--- src/rtl/tohost_monitor.sv ---
// -----------------------------------------------------------------------------
// tohost_monitor
//
// Test-completion responder on the core's data-store path. Watches for stores
// to the riscv-tests `tohost` word and latches a single sticky verdict (pass,
// fail with test number, or watchdog timeout) so the harness can poll one
// done/pass pair. Also reports how many cycles the run took, frozen at the
// verdict.
//
// Ports:
//   clk        in   1      system clock, rising edge
//   rst        in   1      synchronous active-high reset
//   wr_en      in   1      store valid, one cycle per store
//   wr_addr    in   32     store byte address
//   wr_data    in   32     store data (full word)
//   wr_ack     out  1      one-cycle pulse per accepted tohost store
//   done       out  1      sticky, a verdict has been reached
//   pass       out  1      sticky, meaningful when done=1
//   timeout    out  1      sticky, the verdict came from the watchdog
//   fail_test  out  31     failing test number (wr_data[31:1])
//   cycles     out  CNT_W  cycles spent running, frozen once done
// -----------------------------------------------------------------------------
module tohost_monitor #(
  parameter logic [31:0] TOHOST_ADDR    = 32'h0000_1000,
  parameter int unsigned TIMEOUT_CYCLES = 5000,
  parameter int unsigned CNT_W          = 32
) (
  input  logic             clk,
  input  logic             rst,
  input  logic             wr_en,
  input  logic [31:0]      wr_addr,
  input  logic [31:0]      wr_data,
  output logic             wr_ack,
  output logic             done,
  output logic             pass,
  output logic             timeout,
  output logic [30:0]      fail_test,
  output logic [CNT_W-1:0] cycles
);

  typedef enum logic [1:0] {
    S_RUN,
    S_PASS,
    S_FAIL,
    S_TIMEOUT
  } state_e;

  // Counter value at which the watchdog fires on the next edge.
  localparam logic [CNT_W-1:0] WDOG_LAST = CNT_W'(TIMEOUT_CYCLES - 1);

  state_e           state_q, state_d;
  logic             ack_q, ack_d;
  logic             done_q, done_d;
  logic             pass_q, pass_d;
  logic             timeout_q, timeout_d;
  logic [30:0]      fail_test_q, fail_test_d;
  logic [CNT_W-1:0] cycles_q, cycles_d;

  logic hit;

  // wr_en gates the compare, so X on the address bus while idle resolves to 0.
  assign hit = wr_en && (wr_addr == TOHOST_ADDR);

  always_comb begin
    // NOTE: every next-state signal takes its hold value first so no path
    // through the branches below can leave one unassigned and infer a latch.
    state_d     = state_q;
    fail_test_d = fail_test_q;
    cycles_d    = cycles_q;
    ack_d       = hit;

    if (state_q == S_RUN) begin
      if (cycles_q != '1) begin
        cycles_d = cycles_q + CNT_W'(1);
      end

      // A verdict in the data beats a watchdog expiry on the same edge; a
      // clear or syscall-style value falls through and lets the timeout fire.
      if (hit && (wr_data == 32'd1)) begin
        state_d = S_PASS;
      end else if (hit && wr_data[0]) begin
        state_d     = S_FAIL;
        fail_test_d = wr_data[31:1];
      end else if (cycles_q == WDOG_LAST) begin
        state_d = S_TIMEOUT;
      end
    end

    // Flags are decoded from the next state and registered alongside it, so
    // the outputs are plain flops.
    done_d    = (state_d != S_RUN);
    pass_d    = (state_d == S_PASS);
    timeout_d = (state_d == S_TIMEOUT);
  end

  // NOTE: sequential state uses non-blocking assignments so every flop samples
  // the pre-edge values regardless of statement order.
  always_ff @(posedge clk) begin
    if (rst) begin
      state_q     <= S_RUN;
      ack_q       <= 1'b0;
      done_q      <= 1'b0;
      pass_q      <= 1'b0;
      timeout_q   <= 1'b0;
      fail_test_q <= '0;
      cycles_q    <= '0;
    end else begin
      state_q     <= state_d;
      ack_q       <= ack_d;
      done_q      <= done_d;
      pass_q      <= pass_d;
      timeout_q   <= timeout_d;
      fail_test_q <= fail_test_d;
      cycles_q    <= cycles_d;
    end
  end

  assign wr_ack    = ack_q;
  assign done      = done_q;
  assign pass      = pass_q;
  assign timeout   = timeout_q;
  assign fail_test = fail_test_q;
  assign cycles    = cycles_q;

endmodule

--- config.mk ---
export PLATFORM = ihp-sg13g2
export DESIGN_NAME = tohost_monitor
export DESIGN_NICKNAME = d
export VERILOG_FILES = /design/src/rtl/tohost_monitor.sv
export SDC_FILE = /design/constraint.sdc
export NUM_CORES = 1
export LEC_CHECK = 0
export ABC_AREA = 0
export BUFFER_PORTS_ARGS = -buffer_cell sg13g2_buf_2
export CORE_MARGIN = 35
export CORE_UTILIZATION = 51
export CTS_CLUSTER_SIZE = 8
export DETAILED_ROUTE_END_ITERATION = 8
export PLACE_DENSITY = 0.81
export RECOVER_POWER = 100
export SETUP_SLACK_MARGIN = 0.5
export SLEW_MARGIN = 5
export SYNTH_ARGS = -nofsm -noshare
export SYNTH_HDL_FRONTEND = slang
export SYNTH_SLANG_ARGS = --single-unit
--- constraint.sdc ---
create_clock -name clk -period 2 [get_ports clk]
set_clock_uncertainty 0.1 [all_clocks]
set_input_delay 0.1 -clock clk [delete_from_list [all_inputs] [get_ports clk]]
set_output_delay 0.1 -clock clk [all_outputs]
set_load 0.05 [all_outputs]
-- Yosys cells after proc, flatten, opt, wreduce, memory -nomap -nowiden
Index checks and enable logic that the tools add are counted.
- input bits: 67
- memories kept: 0
- output and inout port bits: 67
- latch bits: 0
- register bits: 69
- ROM bits: 0
- logic and storage cells: 26
- RAM bits: 0
- divide/modulo/power cells: 0
- $lt $le $gt $ge: 0
- mux-type cells: 4
- bitwise operators: 1
- equality and inequality tests: 6
- $add $sub $neg: 1
- $mul: 0
- shift operators: 0
- reduce and logical (&&, ||, !) cells: 7
- operators by type and width (cell ; count):
    $eq 32x13->1 const B ; 2
    $add 32x1->32 const B ; 1
    $eq 32x1->1 const B ; 1
    $ne 32x32->1 const B ; 1
    $mux 2 ; 4
    $logic_and 1x1->1 ; 3
    $reduce_and 3->1 ; 1
    $eq 2x1->1 const B ; 1
    $eq 2x2->1 const B ; 1
    $logic_not 2->1 ; 1
    $reduce_and 2->1 ; 1
    $reduce_bool 2->1 ; 1
    $not 1->1 ; 1

-- Logic depth before layout (Yosys ltp)
Gate-level depths: netlist of run 1.
- word-level depth: 7
- depth in mapped cells: 8
- depth with buffers taken out: 6

-- Worst setup path before layout of run 1
No wires, ideal clock.
- path kind: register to register
- from: reg cycles_q[0] (netlist: cycles[0])
- to: reg cycles_q[25] (netlist: cycles[25])
- slack: 0.397 ns
- data arrival time: 1.381 ns
- period minus slack after synthesis: 1.603 ns
- stages on the path, launching flop included: 8
- path buffers: 1
- cells stage by stage: dfrbpq_1 > and4_2 > and4_2 > and3_1 > buf_2 > nand3_1 > nor2_1 > mux2_1
- longest elaborated chain between the ends: 2
- elaborated cells on any way between the ends: 3
- ends and longest elaborated chain (item ; RTL line ; text):
    from (decl) ; 57 ; logic [CNT_W-1:0] cycles_q, cycles_d;
    from (signal assigned) ; 114 ; cycles_q <= cycles_d;
    branches (longest 2 deep; another with $add 32x1->32) ; - ;
Parallel ways; which one is timed is not known.
A chain may end at the register's enable or synchronous reset.

-- Worst setup path in the final report of run 1
- from: reg cycles_q[27] (netlist: cycles[27])
- to: reg cycles_q[23] (netlist: cycles[23])
- longest elaborated chain between the ends: 2
- ends and longest elaborated chain (item ; RTL line ; text):
    $ne 32x32->1 ; 73 ; if (cycles_q != '1) begin
    $reduce_and 2->1 (no line) ; - ;
Every way passes these cells.

==> impl_metrics.json, run 1 <==
{
  "grt-busiest-layer": "Metal2",
  "drv_slew": 0,
  "antenna_cells": 0,
  "grt_use_metal2_pct": 18.17,
  "final-hold-violation-count": 0,
  "yosys.area.top_type": "dfrbpq_1",
  "required_ps": 2110,
  "vias": 3760,
  "power.density_nw_per_um2": 329.0,
  "firstDrtPassIters": 4,
  "max_freq_mhz": 639.5,
  "grt_util_all_layers_pct": 7.134,
  "totalWireLength_mm": 18.70,
  "synthTopCellsByArea": "dfrbpq_1, a21oi_1, nand2_1, nand2b_1, nor2_1",
  "critPathCaptureType": "flip-flop",
  "areaGrowthSynthToFinish_pct": 45.16,
  "crit_type": "flip-flop to flip-flop",
  "drt-initial-drc-count": 198,
  "drive_above_1_share_pct": 15.75,
  "dieArea_sq_um": 33210,
  "fp.coreArea_sq_um": 11840,
  "taps": 0,
  "row_count": 28,
  "synth_cell_type_count": 32,
  "rsz0062_at_grt": "yes",
  "critPathMaxFanout": 8,
  "root_buffer": "buf_4",
  "status": "finished with violations",
  "critPathLaunchType": "flip-flop",
  "cts_sinks": 69,
  "grt_overflow": 0,
  "ys_seq_area_share_pct": 52.61,
  "metal3_usage_pct": 10.69,
  "maxCapViolations": 0,
  "syn_inst": 382,
  "start_util_pct": 54.28,
  "total_power_mw": 3.069,
  "p_int_mw": 2.590,
  "p_clk_share_pct": 33.9,
  "vias_per_cell": 5.434,
  "hold_path_class": "primary input to flip-flop",
  "grt_util_metal4_pct": 0.4928,
  "drv_fanout": 1,
  "grt_pass1_vias": 3550,
  "max-vdd-ir-drop_v": 0.009679,
  "ios": 134,
  "post-route-period-util_pct": 78.19,
  "syn_area_per_cell_sq_um": 16.82,
  "clkLatencyLatePin_ps": 330,
  "ant_nets": 0,
  "grt_pass1_wl_mm": 26.23,
  "crit_arrival_ps": 1670,
  "min_period_ps": 1564,
  "final_nets": 747,
  "antenna_found_initial": 0,
  "yosys_warnings": 1,
  "clock_path_buffers": 2,
  "tritoncts": "done",
  "synthFlopType": "dfrbpq_1",
  "clkTransAtPathRegs_ps": 30,
  "die_h_um": 182.2,
  "wl_per_cell_um": 27.03,
  "htree_levels": 4,
  "power_frac_seq_pct": 61.1,
  "grt_max_degree": 17,
  "p_switching_mw": 0.4780,
  "dp_hpwl_mm": 13.83,
  "combPwrFrac_pct": 5.0,
  "synth-seq-cells": 69,
  "cts_made_buffers": 17,
  "violations": "fanout limit",
  "tns_ps": 0,
  "syn_area_sq_um": 6425,
  "p_leak_nw": 210.2,
  "die_x_um": 182.2,
  "fill_cells": 542,
  "final_common_cell": "buf_1",
  "drc": 0,
  "yosysTopAreaCellShare_pct": 52.61,
  "switching_share_pct": 15.58,
  "gp_congestion": 0.6075,
  "worst_pin_slew_ps": 280.6,
  "relSlewSlack_pct": 88.81,
  "setup_violations": 0,
  "final_cell_mix": "buf_1, tiehi, buf_2",
  "port_buffers": 133
}
-- final cells by class --
class                           count  area, sq um  area share, %
Clock buffer                       20        413.7          4.436
Clock inverter                     11        59.88         0.6420
Inverter                           12        65.32         0.7004
Multi-Input combinational cell    282         2780          29.81
Sequential cell                    69         3402          36.48
Tie cell                           69        500.8          5.370
Timing Repair Buffer              229         2105          22.57
-- power by group through the flow --
stage | clock network (mW) | registers [mW] | logic, mW
floorplan | 0 | 1.90 | 0.0332
global placement | 0 | 1.90 | 0.0995
detailed placement | 0 | 1.90 | 0.102
CTS | 1.05 | 1.88 | 0.141
global route | 1.11 | 1.87 | 0.165
finish | 1.04 | 1.88 | 0.153
-- metal layers --
metal   vias to the layer above  wire (um)
Metal3                      108       7742
Metal5                        -         20
Metal2                     1722      10030
Metal4                        4        912
Metal1                     1926          -
-- cells in the mapped netlist (4+ instances only) --
cell type,count
nor2_1,39
nand2_1,43
buf_8,6
xor2_1,19
a21oi_1,41
nor3_1,8
nand2b_1,33
nand3_1,15
o21ai_1,5
nand4_1,21
xnor2_1,5
and3_1,7
dfrbpq_1,69
inv_1,12
buf_1,10
and4_1,4
nor4_1,21
-- through the flow --
stage	util, %	std cells	hold slack [ps]	area (sq um)	setup WS (ps)
after floorplan	-	450	105.8	6936	506.0
after global placement	68.39	591	181.0	8096	426.9
after detailed placement	68.39	591	186.9	8096	321.2
after CTS	77.64	662	9.242	9190	504.7
after global routing	78.79	692	41.68	9326	316.5
final	78.79	692	22.20	9326	436.3
-- what timing repair did --
action,4_1_cts,5_1_grt
setup buffers,5,30
hold endpoints to repair,37,0
gates resized for setup,3,23
hold buffers,35,0
setup endpoints to repair,19,43
pin swaps,3,9
-- critical path, stage by stage (launching register included) --
cell and delay (ps):
dfrbpq_1 250, nand4_1 160, buf_1 110, nor2_1 210, a21oi_1 260, nand3_1 120, buf_1 100, xor2_1 100
nor2_1 40
-- state kept, by name, summed over array words and instances (netlist names) --
signal	count
state_q	2
timeout	1
cycles	32
wr_ack	1
pass	1
fail_test	31
done	1
-- worst paths after layout --
check / to / depth (start not counted) / start / slack, ps
max: cycles[23] / 8 / cycles[27] / 440
min: pass / 5 / wr_addr[8] / 20
max reg2reg: cycles[23] / 8 / cycles[27] / 440
min reg2reg: fail_test[17] / 2 / fail_test[17] / 200
-- cells by family after synthesis --
kind of cell	share of synthesized area, %
AOI/OAI and AO/OA	7.343
xor gates and xnor gates	5.422
buffers and inverters	4.716
DFF	52.61
muxes	0.2824
other	0.1130
and+or+nand+nor	29.51
No activity file was read; power rests on OpenSTA's default activity.
==> run 2: changes to the inputs <==
- CORE_UTILIZATION: 51 -> 46
- PLACE_DENSITY: 0.81 -> 0.77
- clock period: 2 -> 1.32 ns (I/O delays scaled with it)
==> impl_metrics.json, run 2 <==
{
  "syn_area_per_cell_sq_um": 16.82,
  "grt_max_degree": 17,
  "ys_top_cells_by_count": "dfrbpq_1, nand2_1, a21oi_1, nor2_1, nand2b_1",
  "yosys_warnings": 1,
  "clock_path_buffers": 2,
  "yosysTopAreaCellShare_pct": 52.61,
  "htree_levels": 4,
  "stop_stage": "global routing (5_1_grt)",
  "worstEpCategory": "sequential cell input",
  "port_buffers": 133,
  "place_ws_ps": -175.5,
  "syn_inst": 382,
  "root_buffer": "buf_4",
  "syn_area_sq_um": 6425,
  "worstEndpointGrtRepair": "cycles[19]$_SDFFE_PP0P_/D",
  "cts_sinks": 69,
  "dp_hpwl_mm": 15.08,
  "row_count": 30,
  "ios": 134,
  "status": "stopped before the end",
  "synth-seq-cells": 69,
  "post-synth-top-count-cell": "dfrbpq_1",
  "die_h_um": 188.2,
  "synthFlopType": "dfrbpq_1",
  "cts_made_buffers": 17,
  "die_x_um": 188.2,
  "synthTopCellsByArea": "dfrbpq_1, a21oi_1, nand2_1, nand2b_1, nor2_1",
  "synth_cell_type_count": 32,
  "placement.cell_area_sq_um": 8827,
  "error": "[ERROR DPL-0038] Utilization greater than 100%, impossible to legalize",
  "ys_seq_area_share_pct": 52.61,
  "yosys.area.top_type": "dfrbpq_1",
  "start_util_pct": 47.98,
  "gp_congestion": 0.6014
}
==> run 2: per-stage QoR <==
step	std cells	TNS, ps
2_1_floorplan	450	-1899
3_3_place_gp	676	-3678
3_5_place_dp	676	-5670
4_1_cts	767	-804.9
==> run 2: what timing repair did <==
action                                 4_1_cts
pin swaps                                   48
gates cloned                                 0
gates resized for setup                    271
setup endpoints to repair                  135
setup buffers                               22
endpoints found under the hold margin       36
hold buffers                                37
==> run 2: cells by family after synthesis <==
| family | count (synthesis) | synth area share (%) |
|---|---|---|
| muxes | 1 | 0.2824 |
| other | 1 | 0.1130 |
| xor gates and xnor gates | 24 | 5.422 |
| and+or+nand+nor | 207 | 29.51 |
| buffers and inverters | 30 | 4.716 |
| DFF | 69 | 52.61 |
| AOI/OAI and AO/OA | 50 | 7.343 |
==> run 3: changes to the inputs <==
- CORE_UTILIZATION: 46 -> 40
- CTS_CLUSTER_SIZE: 8 -> not set
- PLACE_DENSITY: 0.77 -> not set
- PLACE_DENSITY_LB_ADDON: not set -> 0.15
- SETUP_SLACK_MARGIN: 0.5 -> not set
- clock period: 1.32 -> 1.72 ns (I/O delays scaled with it)
==> impl_metrics.json, run 3 (synthesis gave the netlist of run 1 again) <==
{
  "drc": 0,
  "firstDrtPassIters": 4,
  "max-vdd-ir-drop_v": 0.005909,
  "required_ps": 1830,
  "final_nets": 719,
  "grt-busiest-layer": "Metal2",
  "total_power_mw": 3.534,
  "antenna_cells": 0,
  "fp.coreArea_sq_um": 15270,
  "grt_util_metal4_pct": 0,
  "taps": 0,
  "power.density_nw_per_um2": 391.0,
  "root_buffer": "buf_4",
  "port_buffers": 133,
  "dieArea_sq_um": 38700,
  "row_count": 32,
  "min_path_cells": 5,
  "final_common_cell": "buf_1",
  "totalWireLength_mm": 17.40,
  "antenna_found_initial": 0,
  "grt_use_metal2_pct": 14.40,
  "max_stage_delay_ps": 370,
  "path_cells": "dlygate4sd3_1 > buf_2 > nor4_1 > nand4_1 > or2_1 > and4_1 > buf_1 > buf_1 > nand2b_1 > a21oi_1",
  "rsz0062_at_grt": "no",
  "largest_register_ff_count": 32,
  "timing.rr.start": "cycles[0]",
  "max_freq_mhz": 638.5,
  "areaGrowthSynthToFinish_pct": 40.67,
  "htree_levels": 4,
  "p_clk_share_pct": 33.5,
  "p_leak_nw": 433.7,
  "grt_overflow": 0,
  "clock_path_buffers": 2,
  "vias": 3487,
  "p_int_mw": 2.988,
  "drv_fanout": 1,
  "reg2reg_slack_ps": 170,
  "r2r_end": "cycles[25]",
  "p_switching_mw": 0.5457,
  "critPathMaxFanout": 8,
  "status": "finished with violations",
  "critPathCaptureType": "flip-flop",
  "final-hold-violation-count": 0,
  "violations": "fanout limit",
  "cts_made_buffers": 17,
  "cts_sinks": 69,
  "setup_violations": 0,
  "metal3_usage_pct": 9.779,
  "tns_ps": 0,
  "grt_util_all_layers_pct": 5.933,
  "crit_type": "primary input to flip-flop",
  "relSlewSlack_pct": 88.27,
  "start_util_pct": 42.07,
  "grt_pass1_vias": 3512,
  "final_core_util_pct": 59.18,
  "ctsResizeCount": 0,
  "drv_slew": 0,
  "min_period_ps": 1566,
  "clkTransAtPathRegs_ps": 30,
  "post-route-period-util_pct": 91.06,
  "critPathLaunchType": "primary input",
  "die_h_um": 196.7,
  "grt_pass1_wl_mm": 25.60,
  "maxCapViolations": 0,
  "clkLatencyLatePin_ps": 330,
  "dp_hpwl_mm": 14.00,
  "crit_arrival_ps": 1670,
  "cp_slowest_cell": "dlygate4sd3_1",
  "wl_per_cell_um": 26.32,
  "gp_congestion": 0.5975,
  "ios": 134,
  "ant_nets": 0,
  "power_frac_seq_pct": 61.7,
  "combPwrFrac_pct": 4.8,
  "grt_max_degree": 17,
  "tritoncts": "done",
  "worst_pin_slew_ps": 294.0,
  "die_x_um": 196.7,
  "drt-initial-drc-count": 144,
  "ff2ff_path_depth": 6,
  "switching_share_pct": 15.44,
  "hold_path_class": "primary input to flip-flop",
  "path_common_cell": "buf_1",
  "vias_per_cell": 5.275,
  "drive_above_1_share_pct": 13.46,
  "final_cell_mix": "buf_1, buf_2, dfrbpq_1, tiehi, nand2_1",
  "hold_path_end": "pass",
  "hp-start": "wr_addr[1]"
}
run 3: worst max-delay path: cells and delay by family:
family          cells  cell delay, ps
compound gates      1              70
simple gates        5             790
buf+inv             4             740
run 3: metal layers:
layer | wire (um) | vias to the layer above
Metal3 | 8023 | 53
Metal4 | 266 | 4
Metal1 | - | 1859
Metal5 | 12 | -
Metal2 | 9096 | 1571
run 3: area by class of cell:
class / instances / area [sq um]
clock buffers: 17 / 391.9
clock inverters: 11 / 59.88
fillers: 846 / 6232
inverters: 12 / 65.32
multi-input cells: 282 / 2727
flip-flops and latches: 69 / 3380
tie cells: 69 / 500.8
repair buffers: 201 / 1912
run 3: worst max path at each step:
stage / slack, ps / from / cells past startpoint / end
floorplan: 120 / cycles[0] / 7 / cycles[25]
global placement: 130 / wr_addr[5] / 9 / fail_test[20]
detailed placement: 80 / wr_addr[29] / 9 / fail_test[21]
CTS: 110 / cycles[1] / 6 / cycles[30]
global route: 20 / wr_data[25] / 10 / fail_test[1]
finish: 150 / wr_data[28] / 10 / fail_test[21]
run 3: power groups by stage:
| stage | combinational [mW] | clock [mW] | sequential (mW) |
|---|---|---|---|
| after floorplan | 0.0386 | 0 | 2.21 |
| after global placement | 0.117 | 0 | 2.20 |
| after detailed placement | 0.118 | 0 | 2.20 |
| after CTS | 0.166 | 1.21 | 2.18 |
| after global routing | 0.183 | 1.28 | 2.18 |
| final | 0.170 | 1.18 | 2.18 |
run 3: what timing repair did:
item                                    4_1_cts  5_1_grt
hold endpoints to repair                     35        0
hold buffers                                 36        0
endpoints found under the setup margin        0        2
setup buffers                                 0        1
run 3: per-stage QoR:
step           hold WS [ps]  setup slack (ps)  cells  area (sq um)
2_1_floorplan         91.76             117.0    450          6918
3_3_place_gp          161.1             132.5    596          8119
3_5_place_dp          166.9             81.18    596          8119
4_1_cts               20.60             111.8    660          9159
5_1_grt               41.85             15.76    661          9038
6_report              27.47             153.7    661          9038
==> run 4: changes to the inputs <==
- CORE_UTILIZATION: 40 -> 43
==> impl_metrics.json, run 4 (synthesis gave the netlist of run 1 again) <==
{
  "post-route-period-util_pct": 95.99,
  "worst_pin_slew_ps": 265.5,
  "crit_arrival_ps": 1760,
  "status": "finished with violations",
  "min_path_cells": 5,
  "areaGrowthSynthToFinish_pct": 42.33,
  "tritoncts": "done",
  "grt_max_degree": 17,
  "dieArea_sq_um": 36950,
  "setup.worst_path.start": "wr_data[24]",
  "cp_slowest_cell": "dlygate4sd3_1",
  "final_common_cell": "buf_1",
  "ff2ff_path_depth": 6,
  "setup_ws_ps": 68.93,
  "p_int_mw": 2.989,
  "violations": "fanout limit",
  "vias_per_cell": 5.321,
  "row_count": 31,
  "hp-start": "wr_addr[11]",
  "crit_type": "primary input to flip-flop",
  "max_freq_mhz": 605.7,
  "fin_cells": 670,
  "critPathMaxFanout": 3,
  "hold_ws_ps": 37.17,
  "wl_metal4_um": 414,
  "path_common_cell": "buf_1",
  "p_leak_nw": 362.8,
  "drt-initial-drc-count": 144,
  "combPwrFrac_pct": 4.9,
  "cts_sinks": 69,
  "port_buffers": 133,
  "ios": 134,
  "drv_fanout": 1,
  "power_frac_seq_pct": 61.7,
  "path_cells": "dlygate4sd3_1 > buf_2 > nor4_1 > nand4_1 > or2_1 > buf_1 > buf_1 > buf_1 > buf_1 > buf_1 > buf_1 > buf_1 > nand3_1 > a21o_1 > a21oi_1",
  "critPathCaptureType": "flip-flop",
  "routedLengthmetal2_mm": 9.503,
  "wl_per_cell_um": 26.88,
  "drv_slew": 0,
  "grt_pass1_vias": 3586,
  "max-vdd-ir-drop_v": 0.01291,
  "fp.coreArea_sq_um": 14290,
  "largest_register_ff_count": 32,
  "power.density_nw_per_um2": 386.6,
  "antenna_cells": 0,
  "min_period_ps": 1651,
  "clkTransAtPathRegs_ps": 30,
  "antenna_found_initial": 0,
  "gp_congestion": 0.6095,
  "reg2reg_slack_ps": 120,
  "die_h_um": 192.2,
  "start_util_pct": 44.97,
  "totalWireLength_mm": 18.01,
  "place_ws_ps": 66.64,
  "root_buffer": "buf_4",
  "max_stage_delay_ps": 360,
  "grt_pass1_wl_mm": 25.91,
  "critPathLaunchType": "primary input",
  "place_inst": 596,
  "switching_share_pct": 15.46,
  "wl_metal3_mm": 8.094,
  "timing.rr.start": "cycles[27]",
  "final_cell_mix": "buf_1, dfrbpq_1, tiehi, buf_2, nand2_1",
  "required_ps": 1830,
  "ant_nets": 0,
  "p_switching_mw": 0.5467,
  "hold_path_end": "done",
  "final-hold-violation-count": 0,
  "final_nets": 728,
  "setup_violations": 0,
  "grt_overflow": 0,
  "drc": 0,
  "hold_path_class": "primary input to flip-flop",
  "r2r_end": "cycles[7]",
  "die_x_um": 192.2,
  "drive_above_1_share_pct": 13.73,
  "clock_path_buffers": 2,
  "clkLatencyLatePin_ps": 330,
  "relSlewSlack_pct": 89.41,
  "vias": 3565,
  "firstDrtPassIters": 4,
  "taps": 0,
  "dp_hpwl_mm": 14.03,
  "maxCapViolations": 0,
  "cts_made_buffers": 17,
  "grt_util_all_layers_pct": 6.308,
  "p_clk_share_pct": 33.4,
  "htree_levels": 4
}
-- run 4: cell count changes in the layout (fill, tap and decap cells not counted), sizes merged --
cell / before / now
buf: 182 / 191
-- run 4: repair_timing --
| action | in CTS | in global routing |
|---|---|---|
| gates resized for setup | 0 | 3 |
| hold buffers | 36 | 0 |
| setup buffers | 0 | 10 |
| setup endpoints to repair | 0 | 15 |
| endpoints found under the hold margin | 42 | 0 |
-- run 4: through the flow --
step	cell area [sq um]	utilization (%)	TNS (ps)	power (mW)
4_1_cts	9175	64.22	0	3.554
3_3_place_gp	8129	56.90	0	2.321
2_1_floorplan	6918	-	0	2.251
5_1_grt	9145	64.01	-42.62	3.641
6_report	9145	64.01	0	3.536
3_5_place_dp	8136	56.95	0	2.322
-- run 4: cell type report --
class / count / area [sq um]
fill: 792 / 5142
sequential: 69 / 3380
multi-input combinational: 282 / 2754
timing repair buffer: 210 / 1992
tie: 69 / 500.8
clock buffer: 17 / 391.9
inverter: 12 / 65.32
clock inverter: 11 / 59.88
-- run 4: how the worst max path moves through the flow --
stage               slack, ps  depth (start not counted)      endpoint
floorplan                 120                          7    cycles[25]
global placement          160                          7     cycles[6]
detailed placement         70                         10  fail_test[4]
CTS                        80                         11  fail_test[4]
global route              -40                         15    state_q[1]
finish                     70                         15    state_q[1]
-- run 4: worst max-delay path, delay by kind of cell --
| family | cells | cell delay, ps |
|---|---|---|
| simple gates | 4 | 560 |
| compound gates | 2 | 160 |
| buf+inv | 9 | 940 |
-- run 4: layer usage --
| metal | vias up | part of all wire, % | track usage [%] |
|---|---|---|---|
| Metal1 | 1873 | - | - |
| Metal2 | 1625 | 53 | 15.74 |
| Metal3 | 67 | 45 | 9.987 |
| Metal4 | 0 | 2.3 | 0.1068 |
| Metal5 | - | 0 | 0 |
-- run 4: power by group through the flow --
stage / combinational (mW) / clock [mW] / sequential, mW
finish: 0.173 / 1.18 / 2.18
global route: 0.188 / 1.27 / 2.18
CTS: 0.168 / 1.21 / 2.18
detailed placement: 0.119 / 0 / 2.20
global placement: 0.117 / 0 / 2.20
floorplan: 0.0386 / 0 / 2.21
